## config.mk

```make
export PLATFORM = ihp-sg13g2
export DESIGN_NAME = led_bank_controller
export DESIGN_NICKNAME = d
export VERILOG_FILES = /design/src/rtl/led_ctrl_pkg.sv /design/src/rtl/btn_debouncer.sv /design/src/rtl/led_bank_controller.sv
export SDC_FILE = /design/constraint.sdc
export NUM_CORES = 1
export LEC_CHECK = 0
export BUFFER_PORTS_ARGS = -buffer_cell sg13g2_buf_2
export CAP_MARGIN = 10
export CORE_AREA = 24 24 133 163
export DETAILED_ROUTE_END_ITERATION = 7
export DIE_AREA = 0 0 157 187
export GPL_TIMING_DRIVEN = 1
export PLACE_DENSITY_LB_ADDON = 0.08
export SYNTH_ARGS = -nofsm -noshare
export SYNTH_HDL_FRONTEND = slang
export SYNTH_HIERARCHICAL = 1
export SYNTH_SLANG_ARGS = --single-unit
```

## constraint.sdc

```tcl
create_clock -name clk -period 2.65 [get_ports clk]
set_input_delay 0.265 -clock clk [delete_from_list [all_inputs] [get_ports clk]]
set_output_delay 0.265 -clock clk [all_outputs]
set_load 0.005 [all_outputs]
```

## src/rtl/led_ctrl_pkg.sv

```systemverilog
// Shared types and defaults for the LED bank controller.
package led_ctrl_pkg;

  typedef enum logic [1:0] {
    MODE_OFF    = 2'd0,
    MODE_ALL_ON = 2'd1,
    MODE_CHASE  = 2'd2,
    MODE_HOST   = 2'd3
  } mode_e;

  localparam int unsigned LED_W_DEFAULT = 16;

endpackage

```

## src/rtl/btn_debouncer.sv

```systemverilog
// Button synchronizer and debouncer; emits a one-cycle pulse per accepted press.
module btn_debouncer #(
  parameter int unsigned DEBOUNCE_CYCLES = 1_000_000
) (
  input  logic clk,
  input  logic rst_n,
  input  logic btn_in,
  output logic btn_stable,
  output logic btn_press
);

  localparam int unsigned CW = (DEBOUNCE_CYCLES > 2) ? $clog2(DEBOUNCE_CYCLES) : 1;

  logic          sync_1;
  logic          btn_sync;
  logic [CW-1:0] cnt;
  logic          stable_d;

  // Two-flop synchronizer for the asynchronous pin.
  always_ff @(posedge clk or negedge rst_n) begin
    if (!rst_n) begin
      sync_1   <= 1'b0;
      btn_sync <= 1'b0;
    end else begin
      sync_1   <= btn_in;
      btn_sync <= sync_1;
    end
  end

  // Level is accepted only after it has differed for DEBOUNCE_CYCLES cycles in a row.
  always_ff @(posedge clk or negedge rst_n) begin
    if (!rst_n) begin
      cnt        <= '0;
      btn_stable <= 1'b0;
    end else if (btn_sync == btn_stable) begin
      cnt <= '0;
    end else if (cnt == CW'(DEBOUNCE_CYCLES - 1)) begin
      cnt        <= '0;
      btn_stable <= btn_sync;
    end else begin
      cnt <= cnt + CW'(1);
    end
  end

  // Rising edge of the debounced level only; releases are ignored.
  always_ff @(posedge clk or negedge rst_n) begin
    if (!rst_n) begin
      stable_d  <= 1'b0;
      btn_press <= 1'b0;
    end else begin
      stable_d  <= btn_stable;
      btn_press <= btn_stable & ~stable_d;
    end
  end

endmodule

```

## src/rtl/led_bank_controller.sv

```systemverilog
// Display-mode sequencer for the LED bank: off, all-on, chase, host-owned.
module led_bank_controller
  import led_ctrl_pkg::*;
#(
  parameter int unsigned LED_W           = LED_W_DEFAULT,
  parameter int unsigned DEBOUNCE_CYCLES = 1_000_000,
  parameter int unsigned STEP_CYCLES     = 10_000_000
) (
  input  logic             clk,
  input  logic             rst_n,
  input  logic             btn_in,
  input  logic             host_led_we,
  input  logic [LED_W-1:0] host_led_data,
  output logic [LED_W-1:0] led_out,
  output logic [1:0]       mode,
  output logic             host_grant,
  output logic             btn_press
);

  localparam int unsigned PW = (STEP_CYCLES > 2) ? $clog2(STEP_CYCLES) : 1;

  mode_e            mode_q;
  mode_e            mode_next;
  logic             btn_stable;
  logic             enter_chase;
  logic [PW-1:0]    presc;
  logic [LED_W-1:0] pattern;
  logic [LED_W-1:0] shadow;

  btn_debouncer #(
    .DEBOUNCE_CYCLES(DEBOUNCE_CYCLES)
  ) u_debouncer (
    .clk       (clk),
    .rst_n     (rst_n),
    .btn_in    (btn_in),
    .btn_stable(btn_stable),
    .btn_press (btn_press)
  );

  // Mode state register; grant tracks the same next state so it changes with mode.
  always_ff @(posedge clk or negedge rst_n) begin
    if (!rst_n) begin
      mode_q     <= MODE_OFF;
      host_grant <= 1'b0;
    end else begin
      mode_q     <= mode_next;
      host_grant <= (mode_next == MODE_HOST);
    end
  end

  // Next-state: each accepted press advances the mode cyclically.
  always_comb begin
    mode_next   = mode_q;
    enter_chase = 1'b0;
    if (btn_press) begin
      unique case (mode_q)
        MODE_OFF:    mode_next = MODE_ALL_ON;
        MODE_ALL_ON: mode_next = MODE_CHASE;
        MODE_CHASE:  mode_next = MODE_HOST;
        MODE_HOST:   mode_next = MODE_OFF;
        default:     mode_next = MODE_OFF;
      endcase
    end
    enter_chase = (mode_next == MODE_CHASE) && (mode_q != MODE_CHASE);
  end

  assign mode = mode_q;

  // Chase prescaler and rotating one-hot pattern; frozen outside chase mode.
  always_ff @(posedge clk or negedge rst_n) begin
    if (!rst_n) begin
      presc   <= '0;
      pattern <= LED_W'(1);
    end else if (enter_chase) begin
      presc   <= '0;
      pattern <= LED_W'(1);
    end else if (mode_q == MODE_CHASE) begin
      if (presc == PW'(STEP_CYCLES - 1)) begin
        presc   <= '0;
        pattern <= {pattern[LED_W-2:0], pattern[LED_W-1]};
      end else begin
        presc <= presc + PW'(1);
      end
    end
  end

  // Host shadow accepts writes in every mode; it is only displayed in host mode.
  always_ff @(posedge clk or negedge rst_n) begin
    if (!rst_n) begin
      shadow <= '0;
    end else if (host_led_we) begin
      shadow <= host_led_data;
    end
  end

  always_ff @(posedge clk or negedge rst_n) begin
    if (!rst_n) begin
      led_out <= '0;
    end else begin
      unique case (mode_q)
        MODE_OFF:    led_out <= '0;
        MODE_ALL_ON: led_out <= '1;
        MODE_CHASE:  led_out <= pattern;
        MODE_HOST:   led_out <= shadow;
        default:     led_out <= '0;
      endcase
    end
  end

endmodule

```

; Word level (Yosys, flattened, before mapping)
; Index checks and enable logic that the tools add are counted.
[totals]
regBits = 100
ramBits = 0
mem_bits_ro = 0
input_bits = 20
n_memories = 0
latchBits = 0
[classes]
reduce_logical = 6
n_lt_le_gt_ge = 0
div_mod_pow = 0
add_sub_neg = 2
eq_ne = 9
n_mul = 0
muxes = 11
n_bitwise = 3
shifts = 0
[op_table]
columns = operator, count
row1 = 24-bit 2-to-1 mux, 3
row2 = 16-bit one-hot mux with 4 select lines, 1
row3 = 16-bit 2-to-1 mux, 3
row4 = 20-bit 2-to-1 mux, 2
row5 = 24-bit by 1-bit adder with 24-bit output (second input constant), 1
row6 = 24-bit == test (second input constant), 1
row7 = 20-bit by 1-bit adder with 20-bit output (second input constant), 1
row8 = 20-bit == test (second input constant), 1
row9 = 2-bit == test (second input constant), 4
row10 = 2-bit one-hot mux with 4 select lines, 1
row11 = 2-bit AND reduction, 2
row12 = 2-bit nonzero test, 2
row13 = 2-bit by 1-bit == test with 1-bit output (second input constant), 1
row14 = 2-bit logical NOT, 1
row15 = 2-bit 2-to-1 mux, 1
row16 = 2-bit inequality test (second input constant), 1
row17 = 1-bit NOT, 2
row18 = 1-bit AND, 1
row19 = 1-bit == test, 1
row20 = 1-bit logical AND, 1

; Depth between registers and ports, before layout
; Gate-level depths: netlist (run 1).
[depth]
word_depth = 7
mapped_depth = 7

; By module
; Netlist (run 1), hierarchy kept.
[modules_own_cells]
columns = module, instances, cells_each, seq_area_each_um2, area_each_um2
row1 = led_bank_controller, 1, 340, 3674.2, 6415.0
row2 = btn_debouncer, 1, 120, 1224.7, 2211.8

; Least setup slack after synthesis (run 1)
; Ideal clock, no wire load.
[synth_timing]
kind = reg-to-reg
start = register presc[11]
end = register pattern[10]
n_path_buf = 1
setup_slack_ps = 1179
arrival_ps = 1349
setup_time_ps = 122
period_less_slack_ps = 1471
path_stages_with_launch = 7
path_cell_list = dfrbpq_1 or4_1 nor4_2 nand3_1 nor3_2 buf_8 mux2_1
[synth_between]
elab_chain_len = 3
[synth_rtl]
columns = element, line_no
row1 = "start, declared", led_bank_controller.sv:26  ; logic [PW-1:0] presc;
row2 = "start signal, assigned", led_bank_controller.sv:82  ; presc <= presc + PW'(1);
row3 = 24-bit == test, led_bank_controller.sv:78  ; if (presc == PW'(STEP_CYCLES - 1)) begin
row4 = 2-bit nonzero test (no line), n/a
row5 = 2-bit AND reduction (no line), n/a
row6 = "end signal, assigned", led_bank_controller.sv:80  ; pattern <= {pattern[LED_W-2:0], pattern[LED_W-1]};
row7 = "end, declared", led_bank_controller.sv:27  ; logic [LED_W-1:0] pattern;
; No other way between the ends.
; A chain may end at the register's enable or synchronous reset.

; Final worst setup path (run 1)
[layout_timing]
start = register presc[11]
end = register pattern[8]
; Same word-level chain as after synthesis.

==> results of run 1 <==
[critical path, delay by kind of cell, from the launching register on]
family | cells | cell delay [ns]
flops | 1 | 0.23
simple gates | 4 | 0.94
mux | 1 | 0.21
buf+inv | 1 | 0.27
[sequential cells by signal, summed over array words and instances (netlist names)]
| name | flops |
|---|---|
| presc | 24 |
| u_debouncer/cnt | 20 |
| led_out | 16 |
| pattern | 16 |
| shadow | 16 |
| mode | 2 |
| host_grant | 1 |
| u_debouncer/btn_press | 1 |
| u_debouncer/btn_stable | 1 |
| u_debouncer/btn_sync | 1 |
| u_debouncer/stable_d | 1 |
| u_debouncer/sync_1 | 1 |
[synth_stat cells, types with 2 or more instances]
library cell	count
sg13g2_inv_1	30
sg13g2_nor2_1	30
sg13g2_o21ai_1	25
sg13g2_dfrbpq_1	100
sg13g2_or3_1	2
sg13g2_buf_8	2
sg13g2_nand2b_1	24
sg13g2_nand4_1	15
sg13g2_xor2_1	7
sg13g2_nand2_1	23
sg13g2_a22oi_1	18
sg13g2_and2_1	22
sg13g2_a21oi_1	19
sg13g2_buf_1	19
sg13g2_nand3b_1	4
sg13g2_and3_1	6
sg13g2_mux2_1	33
sg13g2_or4_1	5
sg13g2_xnor2_1	12
sg13g2_nand3_1	22
sg13g2_nand2b_2	2
sg13g2_nor3_2	2
sg13g2_a221oi_1	4
sg13g2_nor2b_1	3
sg13g2_and4_1	9
sg13g2_nor4_1	8
sg13g2_nor3_1	8
sg13g2_a21o_1	2
[timing repair]
action,CTS,global route
setup buffers,0,0
setup endpoints to repair,0,0
hold buffers,1,0
hold endpoints to repair,1,0
[worst paths after layout]
kind	end	start	slack (ns)
min in group asynchronous	mode[1]	rst_n	0.18
max in group asynchronous	presc[8]	rst_n	1.80
worst max-delay path	pattern[8]	presc[11]	0.90
worst min-delay path	shadow[0]	host_led_data[0]	0.11
worst min register to register	u_debouncer/btn_sync	u_debouncer/sync_1	0.20
worst max register to register	pattern[8]	presc[11]	0.90
[through the flow]
step | hold slack, ns | cell area [sq um] | worst slack (ns) | power (uW)
after global placement | 0.187 | 9060 | 0.952 | 2160
after CTS | 0.0977 | 9530 | 0.891 | 3000
after global routing | 0.0828 | 9530 | 0.775 | 3060
after detailed placement | 0.188 | 9060 | 0.915 | 2160
after floorplan | 0.184 | 8630 | 1.18 | 2120
final | 0.114 | 9530 | 0.895 | 2980
[power by group]
part           total (uW)  switching, uW  internal, uW
clock                 840            370           469
combinational        67.3           31.0          36.3
sequential           2070           10.7          2060
total                2980            412          2570
[per-layer routing]
metal / part of all wire (%) / vias up / wire [um]
Metal5: 0 / - / 0
Metal4: 3.6 / 0 / 488
Metal3: 42 / 96 / 5680
Metal2: 54 / 1597 / 7320
Metal1: - / 1853 / -
[cell type report]
class	count	area (sq um)
sequential	100	4900
timing repair buffer	78	648
fill	722	5290
clock buffer	17	392
inverter	30	163
multi-input combinational	308	3370
clock inverter	12	65.3
[logic make-up (layout without fill, tap and decap cells)]
| family | count (synthesis) | after routing | synth area share (%) |
|---|---|---|---|
| AO/OA/AOI/OAI | 68 | 68 | 7.86 |
| XOR/XNOR | 19 | 19 | 3.20 |
| buffers and inverters | 52 | 137 | 4.21 |
| flip-flops | 100 | 100 | 56.8 |
| multiplexers | 33 | 33 | 6.94 |
| AND/OR/NAND/NOR | 188 | 188 | 21.0 |
==> results.md, run 1 <==
- The flow ran to the end, but the final reports show violations.
- The number of nets produced by synthesis is 480.
- The initial antenna violation count was 0.
- The Metal3 demand-to-capacity share in global routing is 9.68%.
- The cell area that synthesis handed to floorplanning was 8630 sq um.
- The per-instance average area after synthesis is 18.8 sq um.
- The number of global-route vias before repair is 3508.
- The largest voltage drop on the vdd net is 0.00536 V.
- Once the clock tree was built, the resizer swapped 0 gates to a different size.
- In the layout the commonest cells are sg13g2_dfrbpq_1 (100), sg13g2_inv_1 (42), sg13g2_buf_2 (40), sg13g2_buf_1 (37), sg13g2_mux2_1 (33).
- Global routing consumed, on the Metal2 layer, 17.8% of the routing resources.
- The number of nets at the end of the flow is 555.
- For this run, global-route usage on Metal4 was measured as 0.0157%.
- The routability-driven placement congestion ratio is 0.474.
- The residual overflow from global routing is 0.
- Across the routed clock network, the largest skew measured is 0.00511 ns.
- The top fanout value on the critical path is 8.
- The layer flagged by global routing as most heavily used is Metal2.
- The final hold violation count came to 0.
- For this design the static power due to leakage is 0.382 uW.
- The synthesized netlist contains 32 unique library cells.
- After detailed routing, the average wire length per cell comes to 24.8 um.
- The iteration-0 DRC count of the detailed router is 191.
- For the pin with the worst max-slew slack, the measured transition is 0.530 ns.
- In the routed design, unresolved DRC markers number 0.
- The first global-routing pass estimated 22200 um of wire.
- The slowest stage of the critical path is the sg13g2_nor3_2 cell.
- Pin placement for this block handled 40 I/O pins.
- CTS built an H-tree with a depth of 4.
- The type of the worst min-delay path is primary input to register.
- The critical path goes through or4_1, nor4_2, nand3_1, nor3_2, buf_1, mux2_1.
- The number of antenna diodes is 0.
- The total half-perimeter wirelength after legalization and detailed placement is 10200 um.
- The y dimension of the die is 187 um.
- The max-fanout violation count is 1.
- The largest net degree at the start of global routing is 17.
- The CTS tree is built.
- The share of final-layout standard cells stronger than drive strength 1 is 11.6%.
- Yosys attributes the largest share of cell area to sg13g2_dfrbpq_1 (57%), sg13g2_mux2_1 (6.9%), sg13g2_o21ai_1 (2.6%).
- After floorplanning, the core was divided into 36 placement rows.
- Across the run, the number of max-cap violations was 0.
- The element type at the critical path end is a register.
- The clock sink count is 100.
- The via count of the routed design is 3546.
- The detail route stage leaves a number of antenna-violating nets equal to 0.
- Compared with the post-synthesis result, the final layout area differs by 10.5%.
- The floorplan step defined a core boundary enclosing 14800 sq um.
- The clock-pin transition on the worst setup and hold timing paths is 0.04 ns.
- The register bit total from synthesis is 100.
- The share of synthesized area occupied by flip-flops and latches is 56.8%.
- For this run, the slowest stage of the critical path takes 0.27 ns.
- In this run the tool buffered the top-level ports with 39 buffer cells.
- The buffer cell driving the clock tree root is sg13g2_buf_4.
- From left edge to right edge, the die measures 157 um.
- The endpoint required time on the critical path is 2.87 ns.
- Summed over all failing endpoints, the final setup total negative slack is 0 ns.
- Measured against its own limit, the worst slew margin works out to 78.9%.
- The time the worst path needs with I/O delays and setup is 1.75 ns.
- The number of cells traversed by the worst register-to-register path is 6.
- The area fraction of the dominant cell type after synthesis is 56.8%.
- Global routing consumed, over all layers together, 6.63% of the routing resources.
- The most instantiated flip-flop cell in the synthesis netlist is sg13g2_dfrbpq_1.
- The arrival time at the worst endpoint is 1.98 ns.
- The number of synthesis warnings is 4.
- Excluding fillers, the count of instances in the completed layout stands at 545.
- The worst setup path is launched from a register.
- Of the available clock period, the critical path in the final layout requires 66.2%.
- The peak clock frequency supported by timing is 570 MHz.
- For this configuration, the core starts out at a cell density of 58.2%.
- The TritonCTS buffer count is 17.
- No sink is reached through more buffers than the 2 on the longest clock path.
- The detailed-router iteration count before antenna repair is 4.
- The worst hold path was traced through 2 stages.
- The critical path is of the register to register type.
- In this run, placement finished with an instance count of 515.
- Setup repair after global routing left no endpoint under its margin.
- The power per cell area is 313 nW/um^2.
- The library cell used most frequently in the layout, excluding fill and tap cells, is sg13g2_dfrbpq_1.
- The max-slew violation count is 0.
- The total detailed-routing wirelength is 13500 um.
- The leading area contributor after synthesis is sg13g2_dfrbpq_1.
- Setup violations remaining at the end of the flow were counted as 0.
- The final reports fail on max-fanout violations.
- The design received a total of 0 well taps at floorplan.
- The final standard cell utilization of the core is 64.3%.
- The clock latency at the later pin of the worst-skew pair is 0.34 ns.
- Using the TritonRoute via totals, the vias-per-cell ratio works out to 6.51.
- The die covers 29400 sq um.
- The gate count after technology mapping is 460.
(Power assumes the default switching activity.)
==> inputs of run 2 (changes only) <==
--- a/config.mk
+++ b/config.mk
@@ -5,11 +5,12 @@
 export SDC_FILE = /design/constraint.sdc
 export NUM_CORES = 1
 export LEC_CHECK = 0
+export ABC_AREA = 1
 export BUFFER_PORTS_ARGS = -buffer_cell sg13g2_buf_2
 export CAP_MARGIN = 10
-export CORE_AREA = 24 24 133 163
+export CORE_AREA = 24 24 136 166
 export DETAILED_ROUTE_END_ITERATION = 7
-export DIE_AREA = 0 0 157 187
+export DIE_AREA = 0 0 160 190
 export GPL_TIMING_DRIVEN = 1
 export PLACE_DENSITY_LB_ADDON = 0.08
 export SYNTH_ARGS = -nofsm -noshare
==> constraint.sdc (replaced) <==
create_clock -name clk -period 1.55 [get_ports clk]
set_input_delay 0.155 -clock clk [delete_from_list [all_inputs] [get_ports clk]]
set_output_delay 0.155 -clock clk [all_outputs]
set_load 0.005 [all_outputs]
==> run 2 against run 1 <==
The flow finishes with violations (max-fanout violations, negative setup slack). Total power rose by 72%. Critical path depth rose by 6. Via count down 4.1%. Synthesized cell count fell by 3.7%. First-iteration DRC count down 5.8%. Die area rose by 3.5%. Flip-flop and latch count unchanged. Clock skew increased by 0.0011 ns. Largest power group unchanged.
==> results.md, run 2 <==
- The arrival time at the worst endpoint is 1.79 ns.
- The count of nets left with antenna violations once routing finished came out at 0.
- The internal portion of the total power is 4420 uW.
- The synthesized design contains 100 register bits.
- Once the floorplan was initialized, standard cells occupied 51.9% of the core.
- The residual overflow from global routing is 0.
- The final-layout worst hold slack is 0.0229 ns.
- The cell area reported after detailed placement is 8610 sq um.
- The tool flagged a number of max-cap violations equal to 0.
- At the end of the flow, the number of nets in the layout was 588.
- The peak clock frequency supported by timing is 640 MHz.
- In this run the worst path has a maximum fanout of 4.
- In the synthesized netlist the dominant register cell turns out to be sg13g2_dfrbpq_1.
- The count of fill cells added during filler insertion is 768.
- After synthesis, flip-flops and latches occupy 62.1% of the total area.
- The capturing point of the worst reg2reg path is presc[23].
- The clock sink count is 100.
- The static leakage is 0.414 uW.
- In this run the critical register-to-register path is launched from presc[0].
- The number of nets handed over by synthesis was 463.
- In this run the biggest area consumer among cell types represents 62.1% of the synthesized area.
- Summed over all layers, the routed wires come to 13700 um.
- The share of final-layout standard cells stronger than drive strength 1 is 16.9%.
- The max-slew violation count is 0.
- The number of I/O pins is 40.
- The gate count after technology mapping is 443.
- The H-tree generated during clock tree synthesis spans 4 levels.
- Total power for the finished layout comes to 5140 uW.
- The per-instance average area after synthesis is 17.8 sq um.
- Setup repair after global routing could not meet its margin everywhere.
- The number of vias per cell is 5.86.
- The iteration-0 DRC count of the detailed router is 180.
- The top cell types in the final layout, fill and taps aside, are sg13g2_dfrbpq_1 (94), sg13g2_inv_1 (75), sg13g2_o21ai_1 (66), sg13g2_buf_1 (60), sg13g2_buf_2 (45).
- The final hold violation count was 0.
- In this run the core area contains 36 standard-cell rows.
- The routability-driven placement congestion ratio is 0.497.
- The cell sitting at the root of the clock tree is a sg13g2_buf_4.
- Combinational cells account for 2.5% of the total power.
- The total half-perimeter wirelength after legalization and detailed placement is 10300 um.
- The share of total power dissipated in sequential elements is 69.0%.
- The maximum root-to-sink buffer count is 2.
- Port buffering added 39 buffers.
- The netlist uses 24 different library cells.
- Setup violations remaining at the end of the flow were counted as 1.
- The commonest non-fill, non-tap cell in the layout is sg13g2_dfrbpq_1.
- The internal reg-to-reg setup slack is -0.01 ns.
- The start point of the worst hold path is host_led_data[5].
- The normalized max-slew margin is 90.7%.
- After detailed routing, the average wire length per cell comes to 23.6 um.
- The register with the most flip-flops in the layout has 24 of them.
- The fraction of the mapped netlist area in compound gates is 9.36%.
- The full die area is 30400 sq um.
- At the placement stage, the worst setup path has a slack of 0.0169 ns.
- The final critical path takes up 101% of the cycle.
- The sequential cells in the finished layout cover a total of 4910 sq um.
- The checks that failed: max-fanout violations, negative setup slack.
- Summed over all nets, the switching power comes to 720 uW.
- The routed layout has 3402 vias.
- The number of global-route vias before repair came to 3390.
- The detailed-router iteration count before antenna repair is 4.
- The portion of synthesized area spent on multiplexers is 3.91%.
- After routing the design area is 9470 sq um.
- The number of well taps is 0.
- In the post-synthesis netlist, the biggest area contributors are sg13g2_dfrbpq_1 (62%), sg13g2_o21ai_1 (7.6%), sg13g2_inv_1 (4.6%).
- The clock-pin transition on the worst setup and hold timing paths is 0.04 ns.
- Global routing used 6.20% of the available tracks across all layers.
- Clock latency on the worst-skew pair, taken at its later pin, is 0.33 ns.
- The repair_antennas step left the layout with diodes totalling 0.
- The post-layout worst setup margin is -0.0127 ns.
- Clock skew on the completed layout was measured at 0.00623 ns.
- The largest voltage drop on the vdd net is 0.00578 V.
- The number of clock buffers added by TritonCTS is 17.
- The startpoint class of the critical path is a register.
- The endpoint required time on the critical path is 1.77 ns.
- The worst hold path passes through 2 cells.
- TritonCTS built the clock tree.
- After synthesis the cells add up to 7890 sq um.
- The area of the multi-input gates is 2560 sq um.
- Power spread over the standard cell area amounts to 543 nW/um^2.
- The clock share of power is 28.5%.
- The area fraction in and, or, nand and nor cells after synthesis is 18.3%.
- The y dimension of the die is 190 um.
- In the synthesized netlist, the cells that appear most often are sg13g2_dfrbpq_1 (100), sg13g2_inv_1 (67), sg13g2_o21ai_1 (66).
- The die span in x is 160 um.
- The type of the worst min-delay path is primary input to register.
- The largest registers in the layout are presc (24), u_debouncer/cnt (20).
- The area growth from synthesis to layout is 20.0%.
- The xor-xnor portion of the synthesized cell area is 0.368%.
- The worst setup path startpoint is presc[0].
- At the pin with the least slew margin, the transition time is 0.233 ns.
- The max-fanout violation count came to 1.
- The largest register by flop count is presc.
- The fraction of power spent switching nets is 14.0%.
- The worst setup path is of the register to register kind.
- Counting cells, the worst reg-to-reg path comes to 12.
- Entering global routing, the biggest net connects 17 pins.
- The initial antenna violation count was 0.
- The routed design could run at a clock period as short as 1.56 ns.
- The dominant combinational cell family by area after synthesis is simple AND/OR/NAND/NOR gates.
- The element type at the critical path end is a register.
- The flow ran to the end, but the final reports show violations.
- The synthesized design spends more area on one cell type than any other, namely sg13g2_dfrbpq_1.
- Yosys printed 4 warnings.
- The area of the core region is 15200 sq um.
- The first global-routing pass estimated 21700 um of wire.
- After detailed routing, the number of remaining DRC violations is 0.
- By instance count, the leading cell after synthesis is sg13g2_dfrbpq_1.
- The path with the worst hold slack has its endpoint at shadow[5].
run 2: cell count changes in the layout (fill, tap and decap cells not counted), sizes merged, moves of 16 or more:
cell,change
buf,+32
o21ai,+41
a22oi,-18
and2,-20
mux2,-16
nand2b,-23
nor3,+20
inv,+37
run 2: cells by family (layout without fill, tap and decap cells):
| kind of cell | after synthesis | in the layout |
|---|---|---|
| AOI/OAI and AO/OA | 79 | 79 |
| buffers and inverters | 82 | 220 |
| and+or+nand+nor | 163 | 163 |
| muxes | 17 | 17 |
| DFF | 100 | 100 |
| xor gates and xnor gates | 2 | 2 |
run 2: power groups by stage:
stage / logic [uW] / registers [uW] / clock network (uW)
final: 131 / 3550 / 1460
after global routing: 143 / 3550 / 1610
after CTS: 123 / 3540 / 1500
after detailed placement: 106 / 3580 / 0
after global placement: 105 / 3580 / 0
after floorplan: 40.0 / 3580 / 0
run 2: worst max path at each step:
stage / to / slack, ns / cells past startpoint
final: presc[23] / -0.01 / 12
after global routing: presc[23] / -0.17 / 12
after CTS: presc[21] / 0.02 / 13
after detailed placement: presc[21] / 0.02 / 13
after global placement: presc[23] / 0.1 / 12
after floorplan: presc[23] / -0.08 / 12
run 2: repair_timing:
action	CTS	global route
hold endpoints to repair	10	5
hold buffers	10	5
setup buffers	0	11
gates resized for setup	0	20
setup endpoints to repair	0	23
run 2: cell type report:
type	instances	area share, %
Timing Repair Buffer	121	12.2
Clock buffer	20	4.37
Multi-Input combinational cell	261	27.0
Clock inverter	12	0.690
Inverter	67	3.96
Sequential cell	100	51.8
run 2: metrics by stage:
stage | util [%] | setup TNS (ns) | instances
after global placement | 56.6 | 0 | 523
after global routing | 62.2 | -1.09 | 581
after CTS | 60.8 | 0 | 565
after floorplan | - | -0.146 | 443
after detailed placement | 56.6 | 0 | 523
final | 62.2 | -0.0127 | 581
run 2: worst max-delay path: stages, from the launching register on:
cell and delay [ns]:
sg13g2_dfrbpq_2 0.20, sg13g2_nand2_2 0.06, sg13g2_nor3_2 0.08, sg13g2_nand4_1 0.15
sg13g2_nor3_2 0.11, sg13g2_nand3_1 0.13, sg13g2_nor3_2 0.10, sg13g2_nand3_1 0.14
sg13g2_nor3_2 0.16, sg13g2_buf_2 0.12, sg13g2_nand3_1 0.09, sg13g2_nand3_1 0.07
sg13g2_nand2_1 0.04
run 2: routing by layer:
| metal | global-route usage, % | share of wire (%) | vias up | routed length [um] |
|---|---|---|---|---|
| Metal5 | 0 | 0 | - | 0 |
| Metal4 | 0.295 | 4.7 | 0 | 648 |
| Metal3 | 8.95 | 40 | 89 | 5430 |
| Metal2 | 16.4 | 56 | 1498 | 7640 |
| Metal1 | - | - | 1815 | - |
==> inputs of run 3 (changes only) <==
--- a/config.mk
+++ b/config.mk
@@ -6,7 +6,7 @@
 export NUM_CORES = 1
 export LEC_CHECK = 0
 export ABC_AREA = 1
-export BUFFER_PORTS_ARGS = -buffer_cell sg13g2_buf_2
+export BUFFER_PORTS_ARGS = -buffer_cell sg13g2_buf_1
 export CAP_MARGIN = 10
 export CORE_AREA = 24 24 136 166
 export DETAILED_ROUTE_END_ITERATION = 7
==> run 3 against run 2 <==
The run ends with max-fanout violations unresolved. Clock power hardly changed. Non-clock buffer count is 5 higher. Combinational power is 5% lower. Worst setup slack better by 0.013 ns. Largest power group unchanged.
==> results.md, run 3 (synthesis gave the netlist of run 2 again) <==
- The flow ran to the end, but the final reports show violations.
- The checks that failed: max-fanout violations.
- The number of max-capacitance violations reported is 0.
- The first global-routing pass estimated 21700 um of wire.
- Before antenna repair, the detailed router went through 4 iterations.
- The max-slew violation count came to 0.
- The static leakage is 0.413 uW.
- The instance count along the most critical hold path is 2.
- From bottom edge to top edge, the die measures 190 um.
- The number of antenna diodes is 0.
- The via count of the routed design is 3415.
- The routability-driven placement congestion ratio is 0.472.
- Summed over all nets, the switching power comes to 714 uW.
- The iteration-0 DRC count of the detailed router is 210.
- The area growth from synthesis to final layout is 18.9%.
- Summing all multi-input logic gate instances after layout gives 2560 sq um.
- Together, buffers and inverters on the worst path number 3.
- The deepest level of the CTS H-tree is 4.
- The arrival time at the worst endpoint is 1.75 ns.
- Of the total power, combinational logic draws 2.4%.
- For this run the aggregate overflow at the end of global routing stands at 0.
- The flip-flop count of the largest register, all copies and words added is 24.
- The total detailed-routing wirelength is 13600 um.
- The cell sitting at the root of the clock tree is a sg13g2_buf_4.
- The internal power consumption is 4390 uW.
- The area of the core region is 15200 sq um.
- Of all nets on the critical path, the largest fanout is 3.
- The detail route stage leaves a number of antenna-violating nets equal to 0.
- The starting utilization of the core area is 51.9%.
- The CTS tree is built.
- The initial antenna violation count is 0.
- The library cell used most frequently in the layout, excluding fill and tap cells, is sg13g2_buf_1.
- The worst-case IR drop observed on VDD is 0.0110 V.
- The total routing resource utilization after global routing is 6.14%.
- The clock share of power is 28.2%.
- The total half-perimeter wirelength after legalization and detailed placement is 10200 um.
- The Metal3 routed wirelength is 5620 um.
- The final critical-path share of the clock period is 100%.
- The register with the most flip-flops in the final layout is presc.
- STA classifies the critical path endpoint as a register.
- The max-fanout violation count is 1.
- The critical path class is register to register.
- In the final routing, the length of wire on Metal2 measures 7830 um.
- Counting every sink on the clock net gives 100.
- The clock-pin transition on the worst setup and hold timing paths is 0.04 ns.
- At the later pin of the worst-skew pair, clock insertion delay measures 0.34 ns.
- In this run, flip-flops and latches consume 69.4% of the power.
- Buffers placed on the I/O ports in this run total 39.
- Summing all flip-flop and latch instances after layout gives 4910 sq um.
- Detailed routing placed a total of 176 um of wire on Metal4.
- The floorplan has 36 rows.
- At the worst endpoint, the required time is 1.75 ns.
- The master of the slowest instance on the critical path is sg13g2_dfrbpq_2.
- The die span in x is 160 um.
- Walking the worst path, the cells encountered are nand2_2, nor3_2, nand4_1, nor3_2, nand3_1, nor3_2, buf_1, buf_2, inv_4, nor2_2, a21oi_2, nand3b_1, o21ai_1.
- The full die area is 30400 sq um.
- Of the cells placed in the final design, the portion with a size suffix greater than 1 is 10.1%.
- STA classifies the critical path startpoint as a register.
- The cell that appears most often on the critical path is sg13g2_nor3_2.
- Fill cells in the final layout number 786.
- The worst-margin pin slew is 0.250 ns.
- The count of final setup violators is 0.
- In the layout the commonest cells are sg13g2_buf_1 (104), sg13g2_dfrbpq_1 (96), sg13g2_inv_1 (72), sg13g2_o21ai_1 (66), sg13g2_nor2_1 (42).
- The final hold violation count is 0.
- In the final layout, the registers with the most flip-flops are presc (24), u_debouncer/cnt (20).
- Summing internal, switching and leakage power gives 5110 uW.
- The longest individual stage delay on the worst path is 0.20 ns.
- Setup repair after global routing could not meet its margin everywhere.
- After routing, the total negative slack on setup checks comes to 0 ns.
- After detailed routing, the average wire length per cell comes to 23.4 um.
- The category of cells accounting for the largest share of critical-path delay is simple AND/OR/NAND/NOR gates.
- Based on the critical path, the design can be clocked at up to 645 MHz.
- The uppermost signal routing layer after detailed routing is Metal4.
- The logic depth of the worst setup path including buffers is 13.
- Headroom to the max-slew limit came out at 90.0%.
- The TritonCTS buffer count is 17.
- In this run switching power makes up 14.0% of total power.
- The largest net degree at the start of global routing is 17.
- The number of global-route vias before repair is 3461.
- Using the TritonRoute via totals, the vias-per-cell ratio works out to 5.86.
- Clock skew on the completed layout was measured at 0.00582 ns.
- Across the placement rows, the number of tap cells is 0.
- In this run the power density over the cells is 544 nW/um^2.
- The number of cells traversed by the worst register-to-register path is 13.
- The number of remaining DRC errors is 0.
- The type of the worst min-delay path is primary input to register.
- The clock passes through at most 2 buffers.
- The number of I/O pins is 40.
- After layout, the minimum clock period comes to 1.55 ns.
- The number of nets at the end of the flow is 593.
-- run 3: changes by cell type in the layout (fill, tap and decap cells not counted), moves of 2 or more --
| cell | before | now |
|---|---|---|
| sg13g2_buf_1 | 60 | 104 |
| sg13g2_buf_2 | 45 | 6 |
| sg13g2_inv_2 | 3 | 6 |
| sg13g2_buf_8 | 19 | 17 |
| sg13g2_dfrbpq_2 | 6 | 4 |
| sg13g2_dfrbpq_1 | 94 | 96 |
| sg13g2_inv_1 | 75 | 72 |
-- run 3: power groups by stage --
stage                     Sequential, uW  Clock (uW)  Combinational, uW
after floorplan                     3580           0               40.0
final                               3540        1440                124
after detailed placement            3580           0                102
after CTS                           3540        1480                117
after global placement              3580           0               99.1
after global routing                3550        1580                137
-- run 3: timing repair --
| item | 4_1_cts | 5_1_grt |
|---|---|---|
| endpoints found under the hold margin | 10 | 4 |
| setup buffers | 2 | 14 |
| setup endpoints to repair | 4 | 31 |
| pin swaps | 1 | 5 |
| hold buffers | 10 | 4 |
| gates resized for setup | 1 | 20 |
-- run 3: stage by stage --
stage	cells	setup WS, ns	hold slack [ns]	cell area (sq um)	utilization, %
after floorplan	443	-0.0760	0.184	7900	-
after detailed placement	524	-0.0546	0.191	8510	55.9
final	583	0.000459	0.0196	9380	61.6
after global placement	524	-0.0177	0.186	8510	55.9
after CTS	565	-0.00396	0.00124	9150	60.1
after global routing	583	-0.138	0.00453	9380	61.6
-- run 3: worst paths after layout --
kind / slack [ns] / endpoint / startpoint
min in group asynchronous: 0.28 / u_debouncer/cnt[7] / rst_n
max in group asynchronous: 0.90 / pattern[11] / rst_n
max reg2reg: 0.0005 / presc[18] / presc[1]
max: 0.0005 / presc[18] / presc[1]
min: 0.02 / shadow[3] / host_led_data[3]
min reg2reg: 0.20 / u_debouncer/btn_sync / u_debouncer/sync_1
-- run 3: layer usage --
metal   track usage, %  up-vias
Metal1               -     1821
Metal2            16.0     1552
Metal3            9.32       42
Metal4               0        0
Metal5               0        -
-- run 3: cell type report --
type                    instances  area share, %
flip-flops and latches        100           52.3
multi-input cells             261           27.3
repair buffers                126           11.5
clock buffers                  17           4.18
inverters                      67           4.06
clock inverters                12          0.696
